==> src/rtl/sm83_pkg.sv <==
// Shared SM83 system types and timer register map.
// Holds the bus types, the timer address constants and the timer state enum.
package sm83_pkg;

    typedef logic [15:0] addr_t;
    typedef logic [7:0]  data_t;

    localparam addr_t TIMER_DIV_ADDR  = 16'hFF04;
    localparam addr_t TIMER_TIMA_ADDR = 16'hFF05;
    localparam addr_t TIMER_TMA_ADDR  = 16'hFF06;
    localparam addr_t TIMER_TAC_ADDR  = 16'hFF07;

    typedef enum logic [1:0] {
        RUN    = 2'd0,
        OVF    = 2'd1,
        RELOAD = 2'd2
    } timer_state_t;

endpackage

==> src/rtl/gb_timer.sv <==
// Game Boy DIV/TIMA/TMA/TAC timer: free-running divider, tap falling-edge
// counter and delayed TMA reload with a one-clock interrupt pulse.
module gb_timer
    import sm83_pkg::*;
(
    input  logic  clk,
    input  logic  rst_n,
    input  addr_t addr,
    input  data_t w_data,
    input  logic  w_wen,
    output data_t r_data,
    output logic  sel,
    output logic  irq_timer
);

    logic [15:0]  sys_cnt_q, sys_cnt_d;
    data_t        tima_q, tima_d;
    data_t        tma_q, tma_d;
    logic [2:0]   tac_q, tac_d;
    logic         tap_prev_q, tap_prev_d;
    logic         irq_q, irq_d;
    timer_state_t state_q, state_d;

    logic tap_bit;
    logic tap;
    logic tap_fall;
    logic wr_div, wr_tima, wr_tma, wr_tac;

    assign sel = (addr >= TIMER_DIV_ADDR) && (addr <= TIMER_TAC_ADDR);

    assign wr_div  = w_wen && sel && (addr == TIMER_DIV_ADDR);
    assign wr_tima = w_wen && sel && (addr == TIMER_TIMA_ADDR);
    assign wr_tma  = w_wen && sel && (addr == TIMER_TMA_ADDR);
    assign wr_tac  = w_wen && sel && (addr == TIMER_TAC_ADDR);

    always_comb begin
        tap_bit = 1'b0;
        case (tac_q[1:0])
            2'b00:   tap_bit = sys_cnt_q[9];
            2'b01:   tap_bit = sys_cnt_q[3];
            2'b10:   tap_bit = sys_cnt_q[5];
            default: tap_bit = sys_cnt_q[7];
        endcase
    end

    // Edge detection uses the registered tap, so a DIV clear or TAC change that
    // drops the tap also produces a count, exactly like a natural falling edge.
    assign tap      = tac_q[2] & tap_bit;
    assign tap_fall = tap_prev_q & ~tap;

    always_comb begin
        sys_cnt_d  = wr_div ? 16'h0000 : sys_cnt_q + 16'd1;
        tma_d      = wr_tma ? w_data : tma_q;
        tac_d      = wr_tac ? w_data[2:0] : tac_q;
        tap_prev_d = tap;
        tima_d     = tima_q;
        state_d    = state_q;
        irq_d      = 1'b0;

        case (state_q)
            RUN: begin
                if (wr_tima) begin
                    tima_d = w_data;
                end else if (tap_fall) begin
                    if (tima_q == 8'hFF) begin
                        tima_d  = 8'h00;
                        state_d = OVF;
                    end else begin
                        tima_d = tima_q + 8'd1;
                    end
                end
            end
            OVF: begin
                if (wr_tima) begin
                    tima_d  = w_data;
                    state_d = RUN;
                end else begin
                    // TIMA shows TMA for the whole RELOAD cycle; the pulse lines up with it.
                    tima_d  = tma_d;
                    state_d = RELOAD;
                    irq_d   = 1'b1;
                end
            end
            RELOAD: begin
                tima_d  = tma_d;
                state_d = RUN;
            end
            default: begin
                state_d = RUN;
            end
        endcase
    end

    always_ff @(posedge clk or negedge rst_n) begin
        if (!rst_n) begin
            sys_cnt_q  <= 16'h0000;
            tima_q     <= 8'h00;
            tma_q      <= 8'h00;
            tac_q      <= 3'b000;
            tap_prev_q <= 1'b0;
            irq_q      <= 1'b0;
            state_q    <= RUN;
        end else begin
            sys_cnt_q  <= sys_cnt_d;
            tima_q     <= tima_d;
            tma_q      <= tma_d;
            tac_q      <= tac_d;
            tap_prev_q <= tap_prev_d;
            irq_q      <= irq_d;
            state_q    <= state_d;
        end
    end

    assign irq_timer = irq_q;

    always_comb begin
        r_data = 8'h00;
        if (sel) begin
            case (addr)
                TIMER_DIV_ADDR:  r_data = sys_cnt_q[15:8];
                TIMER_TIMA_ADDR: r_data = tima_q;
                TIMER_TMA_ADDR:  r_data = tma_q;
                TIMER_TAC_ADDR:  r_data = {5'b11111, tac_q};
                default:         r_data = 8'h00;
            endcase
        end
    end

endmodule
==> config.mk <==
export PLATFORM = ihp-sg13g2
export DESIGN_NAME = gb_timer
export DESIGN_NICKNAME = d
export VERILOG_FILES = /design/src/rtl/sm83_pkg.sv /design/src/rtl/gb_timer.sv
export SDC_FILE = /design/constraint.sdc
export NUM_CORES = 1
export LEC_CHECK = 0
export BUFFER_PORTS_ARGS = -buffer_cell sg13g2_buf_2
export CAP_MARGIN = 20
export CORE_UTILIZATION = 39
export CTS_BUF_LIST = sg13g2_buf_16
export DETAILED_ROUTE_END_ITERATION = 7
export GPL_ROUTABILITY_DRIVEN = 0
export SYNTH_ARGS = -nofsm -noshare
export SYNTH_HDL_FRONTEND = slang
export SYNTH_SLANG_ARGS = --single-unit
==> constraint.sdc <==
create_clock -name clk -period 1.8 [get_ports clk]
set_clock_uncertainty 0.1 [all_clocks]
set_input_delay 0.09 -clock clk [delete_from_list [all_inputs] [get_ports clk]]
set_output_delay 0.09 -clock clk [all_outputs]
set_load 0.005 [all_outputs]
==> results of run 1 <==
## Yosys cell counts
| cell | count | area [sq um] |
|---|---|---|
| nand4_1 | 4 | 43.5 |
| or3_1 | 2 | 25.4 |
| a221oi_1 | 5 | 72.6 |
| inv_1 | 16 | 87.1 |
| mux4_1 | 4 | 152 |
| a21oi_2 | 1 | 14.5 |
| and4_1 | 2 | 29.0 |
| buf_8 | 1 | 23.6 |
| nor2_1 | 31 | 225 |
| nor3_1 | 15 | 136 |
| xor2_1 | 7 | 102 |
| nand2_1 | 13 | 94.3 |
| nand2b_1 | 2 | 18.1 |
| a21oi_1 | 10 | 90.7 |
| a21o_1 | 5 | 63.5 |
| nor2_2 | 1 | 10.9 |
| or2_2 | 1 | 10.9 |
| mux2_1 | 9 | 163 |
| xnor2_1 | 13 | 189 |
| buf_1 | 4 | 29.0 |
| nor2b_1 | 7 | 63.5 |
| a22oi_1 | 1 | 10.8 |
| buf_4 | 2 | 29.0 |
| dfrbpq_1 | 39 | 1910 |
| and2_1 | 3 | 27.2 |
| nor4_2 | 4 | 87.1 |
| or2_1 | 2 | 18.1 |
| o21ai_1 | 7 | 63.5 |
| nand3_1 | 8 | 72.6 |
| mux2_2 | 8 | 160 |
| buf_2 | 1 | 9.07 |
## metal layers
metal   global-route usage (%)  vias to the layer above  wire, um
Metal1                       -                      947         -
Metal2                    14.8                      791      3750
Metal3                    9.70                       12      3600
Metal4                       0                        0        94
Metal5                       0                        -         0
## how the worst min path moves through the flow
stage	startpoint	to	slack, ns	cells after the start
finish	rst_n	tima_q[2]	0.02	1
global route	rst_n	tima_q[2]	0.02	1
CTS	rst_n	tima_q[1]	0.008	1
detailed placement	rst_n	tima_q[1]	0.18	1
global placement	rst_n	tima_q[1]	0.18	1
floorplan	rst_n	irq_timer	0.09	0
## registers in the layout (all words and copies together), names as in the netlist
signal	count
tap_prev_q	1
tima_q	8
irq_timer	1
state_q	2
tac_q	3
tma_q	8
sys_cnt_q	16
## cells by family (layout without fill, tap and decap cells)
family,Yosys count,in the layout,share of synthesized area [%]
mux,21,21,11.8
compound gates,29,29,7.83
flops,39,39,47.4
buf+inv,24,83,4.41
simple gates,95,95,21.4
xor+xnor,20,20,7.20
## through the flow
step | area [sq um] | instances
floorplan | 4030 | 228
global placement | 4430 | 277
detailed placement | 4430 | 277
CTS | 4840 | 287
global route | 4840 | 287
finish | 4840 | 287
## placed cells by master, fill, tap and decap left out
cell type	instances
buf_2	40
dfrbpq_1	39
nor2_1	31
inv_1	17
buf_1	17
nor3_1	15
nand2_1	13
xnor2_1	13
a21oi_1	10
mux2_1	9
buf_16	9
mux2_2	8
nand3_1	8
nor2b_1	7
o21ai_1	7
xor2_1	7
a21o_1	5
a221oi_1	5
nand4_1	4
nor4_2	4
mux4_1	4
and2_1	3
nand2b_1	2
or3_1	2
and4_1	2
or2_1	2
or2_2	1
nor2_2	1
a21oi_2	1
a22oi_1	1
## area by class of cell
type                    count  share of cell area [%]
multi-input cells         165                    40.1
clock buffers               9                    8.43
clock inverters             1                   0.112
repair buffers             57                    10.0
inverters                  16                    1.80
flip-flops and latches     39                    39.5
## power groups by stage
stage	combinational [mW]	clock (mW)	sequential, mW
6_report	0.0950	1.01	1.23
5_1_grt	0.106	1.05	1.24
4_1_cts	0.0952	1.02	1.24
3_5_place_dp	0.0953	0	1.24
3_3_place_gp	0.0938	0	1.24
2_1_floorplan	0.0526	0	1.24
==> flow_summary.json, run 1 <==
{
  "outcome": "completed",
  "wirelength_mm": 7.45,
  "worst-r2r-cell-count": 7,
  "setup.worst_path.end": "tima_q[6]",
  "p_leak_nw": 347,
  "cts_sinks": 39,
  "finalHoldViolCount": 0,
  "pwr-share-clk_pct": 43.1,
  "p_sw_mw": 0.347,
  "synth_nets": 255,
  "finalCritPeriodShare_pct": 83.5,
  "critical_path_buf_inv_count": 3,
  "fp.dieArea_sq_mm": 0.0187,
  "report.final.slew_viol_count": 0,
  "grt_pass1_wl_mm": 12.1,
  "tns_ns": 0,
  "cts_made_buffers": 9,
  "irDropWorstVdd_v": 0.00286,
  "cts_buffer_depth": 2,
  "crit_required_ns": 1.74,
  "fin_ws_ns": 0.297,
  "htreeDepth": 3,
  "tightest_slew_ns": 0.395,
  "worst-path-stages": 10,
  "cp_max_fo": 7,
  "num_antenna_cells": 0,
  "critical_path.top_delay_family": "simple AND/OR/NAND/NOR gates",
  "io_pins": 37,
  "coreArea_sq_mm": 0.00995,
  "clk_pin_slew_ns": 0.02,
  "tap_cells": 0,
  "cp_cell_sequence": "buf_2, nor2b_1, nand4_1, nor4_2, buf_1, buf_1, nor3_1, a21o_1, a221oi_1, a21oi_1",
  "r2r-end": "sys_cnt_q[15]",
  "vias": 1750,
  "cts_setup_buffers": 0,
  "cpMaxStageDelayCell": "nor4_2",
  "overflow": 0,
  "yosysSeqAreaShare_pct": 47.4,
  "syn_area_sq_mm": 0.00403,
  "chipWidth_um": 137,
  "fin_util_pct": 48.6,
  "synth_seq_cells": 39,
  "grt_pass1_vias": 1882,
  "cpMostUsedCell": "buf_1",
  "comb_power_share_pct": 4.1,
  "cts_tree": "done",
  "die_h_um": 137,
  "final_nets": 315,
  "pwr-share-seq_pct": 52.8,
  "drtIter0Drc": 113,
  "setup_viol": 0,
  "nFillCells": 579,
  "regArea_sq_mm": 0.00191,
  "yosys_warnings": 1,
  "drive_gt1_share_pct": 22.3,
  "drv_fanout": 0,
  "slew_headroom_pct": 84.2,
  "period_minus_slack_ns": 1.50,
  "grt_max_degree": 9,
  "row_count": 26,
  "total_power_mw": 2.34,
  "clockRootBuffer": "buf_16",
  "first_pass_iters": 4,
  "slowest_delay_ns": 0.28,
  "worstSkewPairLatency_ns": 0.16,
  "hold_path_class": "input pin to asynchronous set/reset pin",
  "critPathKind": "input pin to flop",
  "r2r_start": "sys_cnt_q[0]",
  "drc_errors": 0,
  "vias_per_cell": 6.10,
  "area_growth_pct": 20.1,
  "whs_ns": 0.0163,
  "track_usage_pct": 5.97,
  "pre_cts_slack_ns": 0.137,
  "cts_resized": 0,
  "initial_core_util_pct": 40.5,
  "end_kind": "flop",
  "hold_buffers": 0,
  "fmax_mhz": 665,
  "grt_setup_unrepaired": "no",
  "critPathLaunch": "addr[14]",
  "port_buffers": 36,
  "worstPathArrival_ns": 1.44,
  "wire_per_inst_um": 25.9,
  "powerDensity_mw_per_mm2": 483,
  "ant_nets": 0,
  "synth.avg_cell_area_sq_um": 17.7,
  "sw_frac_of_total_pct": 14.9,
  "antenna_found_initial": 0,
  "start_kind": "input pin",
  "multi_input_area_sq_mm": 0.00194,
  "maxCapViolations": 0,
  "p_int_mw": 1.99,
  "dp_hpwl_mm": 5.83,
  "rrSetupSlack_ns": 0.38,
  "syn_inst": 228,
  "synth.distinct_cells": 31
}
Power figures use the tool's default switching activity.
==> run 2: changes to the inputs <==
==> constraint.sdc (replaced) <==
create_clock -name clk -period 1.4 [get_ports clk]
set_clock_uncertainty 0.1 [all_clocks]
set_input_delay 0.07 -clock clk [delete_from_list [all_inputs] [get_ports clk]]
set_output_delay 0.07 -clock clk [all_outputs]
set_load 0.005 [all_outputs]
==> flow_summary.json, run 2 (synthesis gave the netlist of run 1 again) <==
{
  "cts_tree": "done",
  "io_pins": 37,
  "final_area_sq_mm": 0.00501,
  "num_antenna_cells": 0,
  "slowest_delay_ns": 0.19,
  "period_minus_slack_ns": 1.34,
  "min_from": "w_data[2]",
  "hold_buffers": 0,
  "grt_pass1_vias": 1945,
  "powerDensity_mw_per_mm2": 599,
  "pre_cts_slack_ns": -0.0204,
  "coreArea_sq_mm": 0.00995,
  "largest_reg_flops": 16,
  "place_inst": 287,
  "top_register": "sys_cnt_q",
  "htreeDepth": 3,
  "cp_cell_sequence": "nand4_1, nor4_2, nand4_1, nor2_2, nand3_1, xor2_1, nor2_1",
  "drv_fanout": 0,
  "irDropWorstVdd_v": 0.00565,
  "cpMaxStageDelayCell": "nor4_2",
  "finalHoldViolCount": 0,
  "layout.cells.most_common": "buf_2",
  "ant_nets": 0,
  "drtIter0Drc": 77,
  "drc_errors": 0,
  "end_kind": "flop",
  "cts_buffer_depth": 2,
  "start_kind": "flop",
  "tns_ns": 0,
  "final_nets": 326,
  "finalCritPeriodShare_pct": 95.5,
  "place_area_sq_mm": 0.00458,
  "final_cells": 298,
  "r2r_start": "sys_cnt_q[0]",
  "initial_core_util_pct": 40.5,
  "grt_pass1_wl_mm": 11.8,
  "port_buffers": 36,
  "area_growth_pct": 24.2,
  "critPathKind": "flop to flop",
  "cpMostUsedCell": "nand4_1",
  "wirelength_mm": 7.26,
  "clockRootBuffer": "buf_16",
  "overflow": 0,
  "crit_required_ns": 1.34,
  "fmax_mhz": 748,
  "outcome": "completed",
  "fin_ws_ns": 0.0633,
  "fp.dieArea_sq_mm": 0.0187,
  "tap_cells": 0,
  "report.final.slew_viol_count": 0,
  "grt_setup_unrepaired": "yes",
  "tightest_slew_ns": 0.283,
  "wire_per_inst_um": 24.4,
  "cts_sinks": 39,
  "slew_headroom_pct": 88.7,
  "reg.largest.list": "sys_cnt_q: 16 flops, tima_q: 8 flops, tma_q: 8 flops",
  "final_cell_mix": "38 x buf_2, 37 x dfrbpq_1, 31 x nor2_1",
  "worstSkewPairLatency_ns": 0.16,
  "row_count": 26,
  "antenna_found_initial": 0,
  "grt_max_degree": 9,
  "vias": 1788,
  "whs_ns": 0.0245,
  "maxCapViolations": 0,
  "vias_per_cell": 6.00,
  "first_pass_iters": 4,
  "critical_path_buf_inv_count": 0,
  "chipWidth_um": 137,
  "critical_path.top_delay_family": "simple AND/OR/NAND/NOR gates",
  "cts_made_buffers": 9,
  "clk_pin_slew_ns": 0.02,
  "worstPathArrival_ns": 1.27,
  "hold_path_class": "input pin to flop",
  "setup_viol": 0,
  "cp_max_fo": 3,
  "track_usage_pct": 5.86,
  "drive_gt1_share_pct": 23.8,
  "critPathLaunch": "sys_cnt_q[0]",
  "die_h_um": 137,
  "p_leak_nw": 339,
  "dp_hpwl_mm": 5.77
}
run 2: cell count changes in the layout (fill, tap and decap cells not counted), sizes merged:
cell	before	now
buf	66	77
run 2: layout make-up:
cell class	instances	area, sq um
multi-input cells	165	1940
flip-flops and latches	39	1910
clock inverters	1	5.44
inverters	16	87.1
repair buffers	68	650
fillers	580	4950
clock buffers	9	408
run 2: report_power, final:
part / switching (mW) / internal, mW / total (mW)
combinational: 0.0659 / 0.0590 / 0.125
sequential: 0.0193 / 1.57 / 1.59
clock: 0.353 / 0.934 / 1.29
run 2: metrics by stage:
| step | power [mW] | utilization, % |
|---|---|---|
| after CTS | 3.01 | 50.2 |
| after detailed placement | 1.72 | 46.0 |
| after global routing | 3.08 | 50.3 |
| final | 3.00 | 50.3 |
| after floorplan | 1.66 | - |
| after global placement | 1.72 | 46.0 |
run 2: repair_timing:
action | in CTS | in global routing
gates resized for setup | 0 | 2
setup buffers | 0 | 1
endpoints found under the setup margin | 0 | 2
run 2: metal layers:
metal | vias to the layer above | part of all wire (%) | wire (um) | global-route usage (%)
Metal4 | 2 | 2.0 | 146 | 0
Metal1 | 963 | - | - | -
Metal5 | - | 0.14 | 10 | 0
Metal2 | 795 | 48 | 3490 | 13.3
Metal3 | 28 | 50 | 3620 | 10.4
run 2: final timing paths:
path / depth (start not counted) / to / slack, ns
worst min-delay path: 2 / tac_q[2] / 0.02
worst max-delay path: 7 / sys_cnt_q[15] / 0.06
max in group asynchronous: 3 / sys_cnt_q[0] / 0.75
worst min register to register: 1 / tap_prev_q / 0.20
min in group asynchronous: 1 / tma_q[1] / 0.05
worst max register to register: 7 / sys_cnt_q[15] / 0.06
==> run 3: changes to the inputs <==
--- a/config.mk
+++ b/config.mk
@@ -5,8 +5,10 @@
 export SDC_FILE = /design/constraint.sdc
 export NUM_CORES = 1
 export LEC_CHECK = 0
+export ABC_AREA = 1
 export BUFFER_PORTS_ARGS = -buffer_cell sg13g2_buf_2
 export CAP_MARGIN = 20
+export CORE_ASPECT_RATIO = 2
 export CORE_UTILIZATION = 39
 export CTS_BUF_LIST = sg13g2_buf_16
 export DETAILED_ROUTE_END_ITERATION = 7
==> flow_summary.json, run 3 <==
{
  "row_count": 36,
  "final_cell_mix": "51 x nand2_1, 43 x inv_1, 42 x buf_2",
  "ys.flop_type": "dfrbpq_1",
  "cts_tree": "done",
  "crit_required_ns": 1.34,
  "clk_pin_slew_ns": 0.02,
  "synth_top_area_cell": "dfrbpq_1",
  "powerDensity_mw_per_mm2": 593,
  "grt_use_metal4_pct": 0.305,
  "comb_power_share_pct": 3.2,
  "hold_path_class": "input pin to flop",
  "clockRootBuffer": "buf_16",
  "vias_per_cell": 5.73,
  "drtIter0Drc": 115,
  "first_pass_iters": 4,
  "layout.cells.most_common": "nand2_1",
  "cts_made_buffers": 9,
  "yosys_warnings": 1,
  "irDropWorstVdd_v": 0.00411,
  "yosysSeqAreaShare_pct": 49.4,
  "multi_input_area_sq_mm": 0.00175,
  "grt_use_metal3_pct": 6.90,
  "io_pins": 37,
  "wirelength_mm": 8.19,
  "maxCapViolations": 0,
  "p_int_mw": 2.54,
  "min_from": "w_data[0]",
  "synth.avg_cell_area_sq_um": 14.2,
  "final_nets": 386,
  "grt_pass1_wl_mm": 12.9,
  "grt_max_degree": 9,
  "tightest_slew_ns": 0.309,
  "synthTopCellsByArea": "dfrbpq_1 49%, nand2_1 9.8%, nor2_1 6.8%",
  "nFillCells": 575,
  "die_h_um": 176,
  "report.final.slew_viol_count": 0,
  "total_power_mw": 2.99,
  "syn_area_sq_mm": 0.00387,
  "fmax_mhz": 724,
  "pwr-share-seq_pct": 52.6,
  "slew_headroom_pct": 87.7,
  "grt_setup_unrepaired": "yes",
  "synth_most_common_cell": "nand2_1",
  "cts_buffer_depth": 2,
  "drc_errors": 0,
  "regArea_sq_mm": 0.00191,
  "worstSkewPairLatency_ns": 0.16,
  "antenna_found_initial": 0,
  "tap_cells": 0,
  "setup_viol": 0,
  "reg.largest.list": "sys_cnt_q: 16 flops, tima_q: 8 flops, tma_q: 8 flops",
  "synth_seq_cells": 39,
  "synth_common_cells": "52 x nand2_1, 40 x inv_1, 39 x dfrbpq_1",
  "synth_nets": 299,
  "critPathKind": "flop to flop",
  "end_kind": "flop",
  "tns_ns": 0,
  "finalHoldViolCount": 0,
  "wire_per_inst_um": 22.5,
  "worstPathArrival_ns": 1.32,
  "cts_sinks": 39,
  "grt_pass1_vias": 1979,
  "chipWidth_um": 105,
  "overflow": 0,
  "track_usage_pct": 6.48,
  "drive_gt1_share_pct": 20.6,
  "sw_frac_of_total_pct": 15.0,
  "pwr-share-clk_pct": 44.3,
  "port_buffers": 36,
  "coreArea_sq_mm": 0.00954,
  "syn_inst": 272,
  "top_register": "sys_cnt_q",
  "cp_max_fo": 4,
  "p_leak_nw": 306,
  "num_antenna_cells": 0,
  "largest_reg_flops": 16,
  "finalCritPeriodShare_pct": 98.7,
  "synth.distinct_cells": 24,
  "busiest_layer": "Metal2",
  "r2r_start": "sys_cnt_q[0]",
  "hold_buffers": 0,
  "dp_hpwl_mm": 6.86,
  "outcome": "completed",
  "drv_fanout": 0,
  "area_growth_pct": 30.1,
  "fp.dieArea_sq_mm": 0.0185,
  "use_metal2_pct": 20.2,
  "initial_core_util_pct": 40.6,
  "critPathLaunch": "sys_cnt_q[0]",
  "vias": 2087,
  "ant_nets": 0,
  "period_minus_slack_ns": 1.38,
  "start_kind": "flop",
  "whs_ns": 0.0222,
  "yosysTopAreaCellShare_pct": 49.4,
  "htreeDepth": 3,
  "p_sw_mw": 0.446
}
-- run 3: cell count changes after synthesis, sizes merged, moves of 6 or more --
| cell | change |
|---|---|
| inv | +24 |
| nand2 | +43 |
| buf | -6 |
| a22oi | +8 |
| o21ai | +6 |
| xor2 | -6 |
| xnor2 | -10 |
| mux2 | -13 |
-- run 3: power groups by stage --
stage               Clock, mW  Sequential, mW  Combinational (mW)
floorplan                   0            1.57              0.0388
CTS                      1.34            1.57              0.0957
global route             1.38            1.57               0.106
finish                   1.32            1.57              0.0946
global placement            0            1.58              0.0928
detailed placement          0            1.58              0.0950
-- run 3: cell type report --
type	instances	area share [%]
clock buffers	9	8.11
inverters	40	4.47
clock inverters	7	0.756
flip-flops and latches	39	38.0
repair buffers	78	13.9
multi-input cells	191	34.8
-- run 3: kinds of logic after synthesis --
| kind of cell | share of synthesized area, % |
|---|---|
| flops | 49.4 |
| buf+inv | 6.00 |
| mux | 1.88 |
| xor+xnor | 1.50 |
| compound gates | 9.56 |
| simple gates | 31.7 |
-- run 3: critical path, cell delays in order, from the launching register on --
cell      delay [ns]
dfrbpq_2        0.18
nand2_2         0.06
nor3_2          0.08
nand4_1         0.14
nor3_2          0.12
nand4_1         0.12
buf_2           0.11
nor3_2          0.15
nand2_2         0.08
nand2_2         0.03
nor2b_2         0.09
-- run 3: path summary, 6_finish.rpt --
| kind | to | slack, ns | depth (start not counted) |
|---|---|---|---|
| max reg2reg | sys_cnt_q[15] | 0.02 | 10 |
| min in group asynchronous | tma_q[3] | 0.05 | 1 |
| min | tac_q[0] | 0.02 | 3 |
| max | sys_cnt_q[15] | 0.02 | 10 |
| max in group asynchronous | sys_cnt_q[13] | 0.76 | 3 |
| min reg2reg | tac_q[2] | 0.21 | 2 |
-- run 3: metrics by stage --
stage	std cells	utilization (%)	setup WS [ns]	cell area, sq um
final	364	52.8	0.0186	5040
after CTS	361	52.1	0.0170	4970
after floorplan	272	-	-0.0441	3870
after global routing	364	52.8	-0.0986	5040
after detailed placement	345	47.4	0.00967	4520
after global placement	345	47.4	0.0422	4520
-- run 3: routing by layer --
metal   part of all wire [%]  routed length [um]  up-vias
Metal5                     0                   0        -
Metal4                   3.4                 281        0
Metal3                    30                2450       63
Metal2                    67                5460      905
Metal1                     -                   -     1119
-- run 3: repair_timing --
item                                    4_1_cts  5_1_grt
resized for setup                             0       12
endpoints found under the hold margin         0        0
endpoints found under the setup margin        0       13
setup buffers                                 0        3
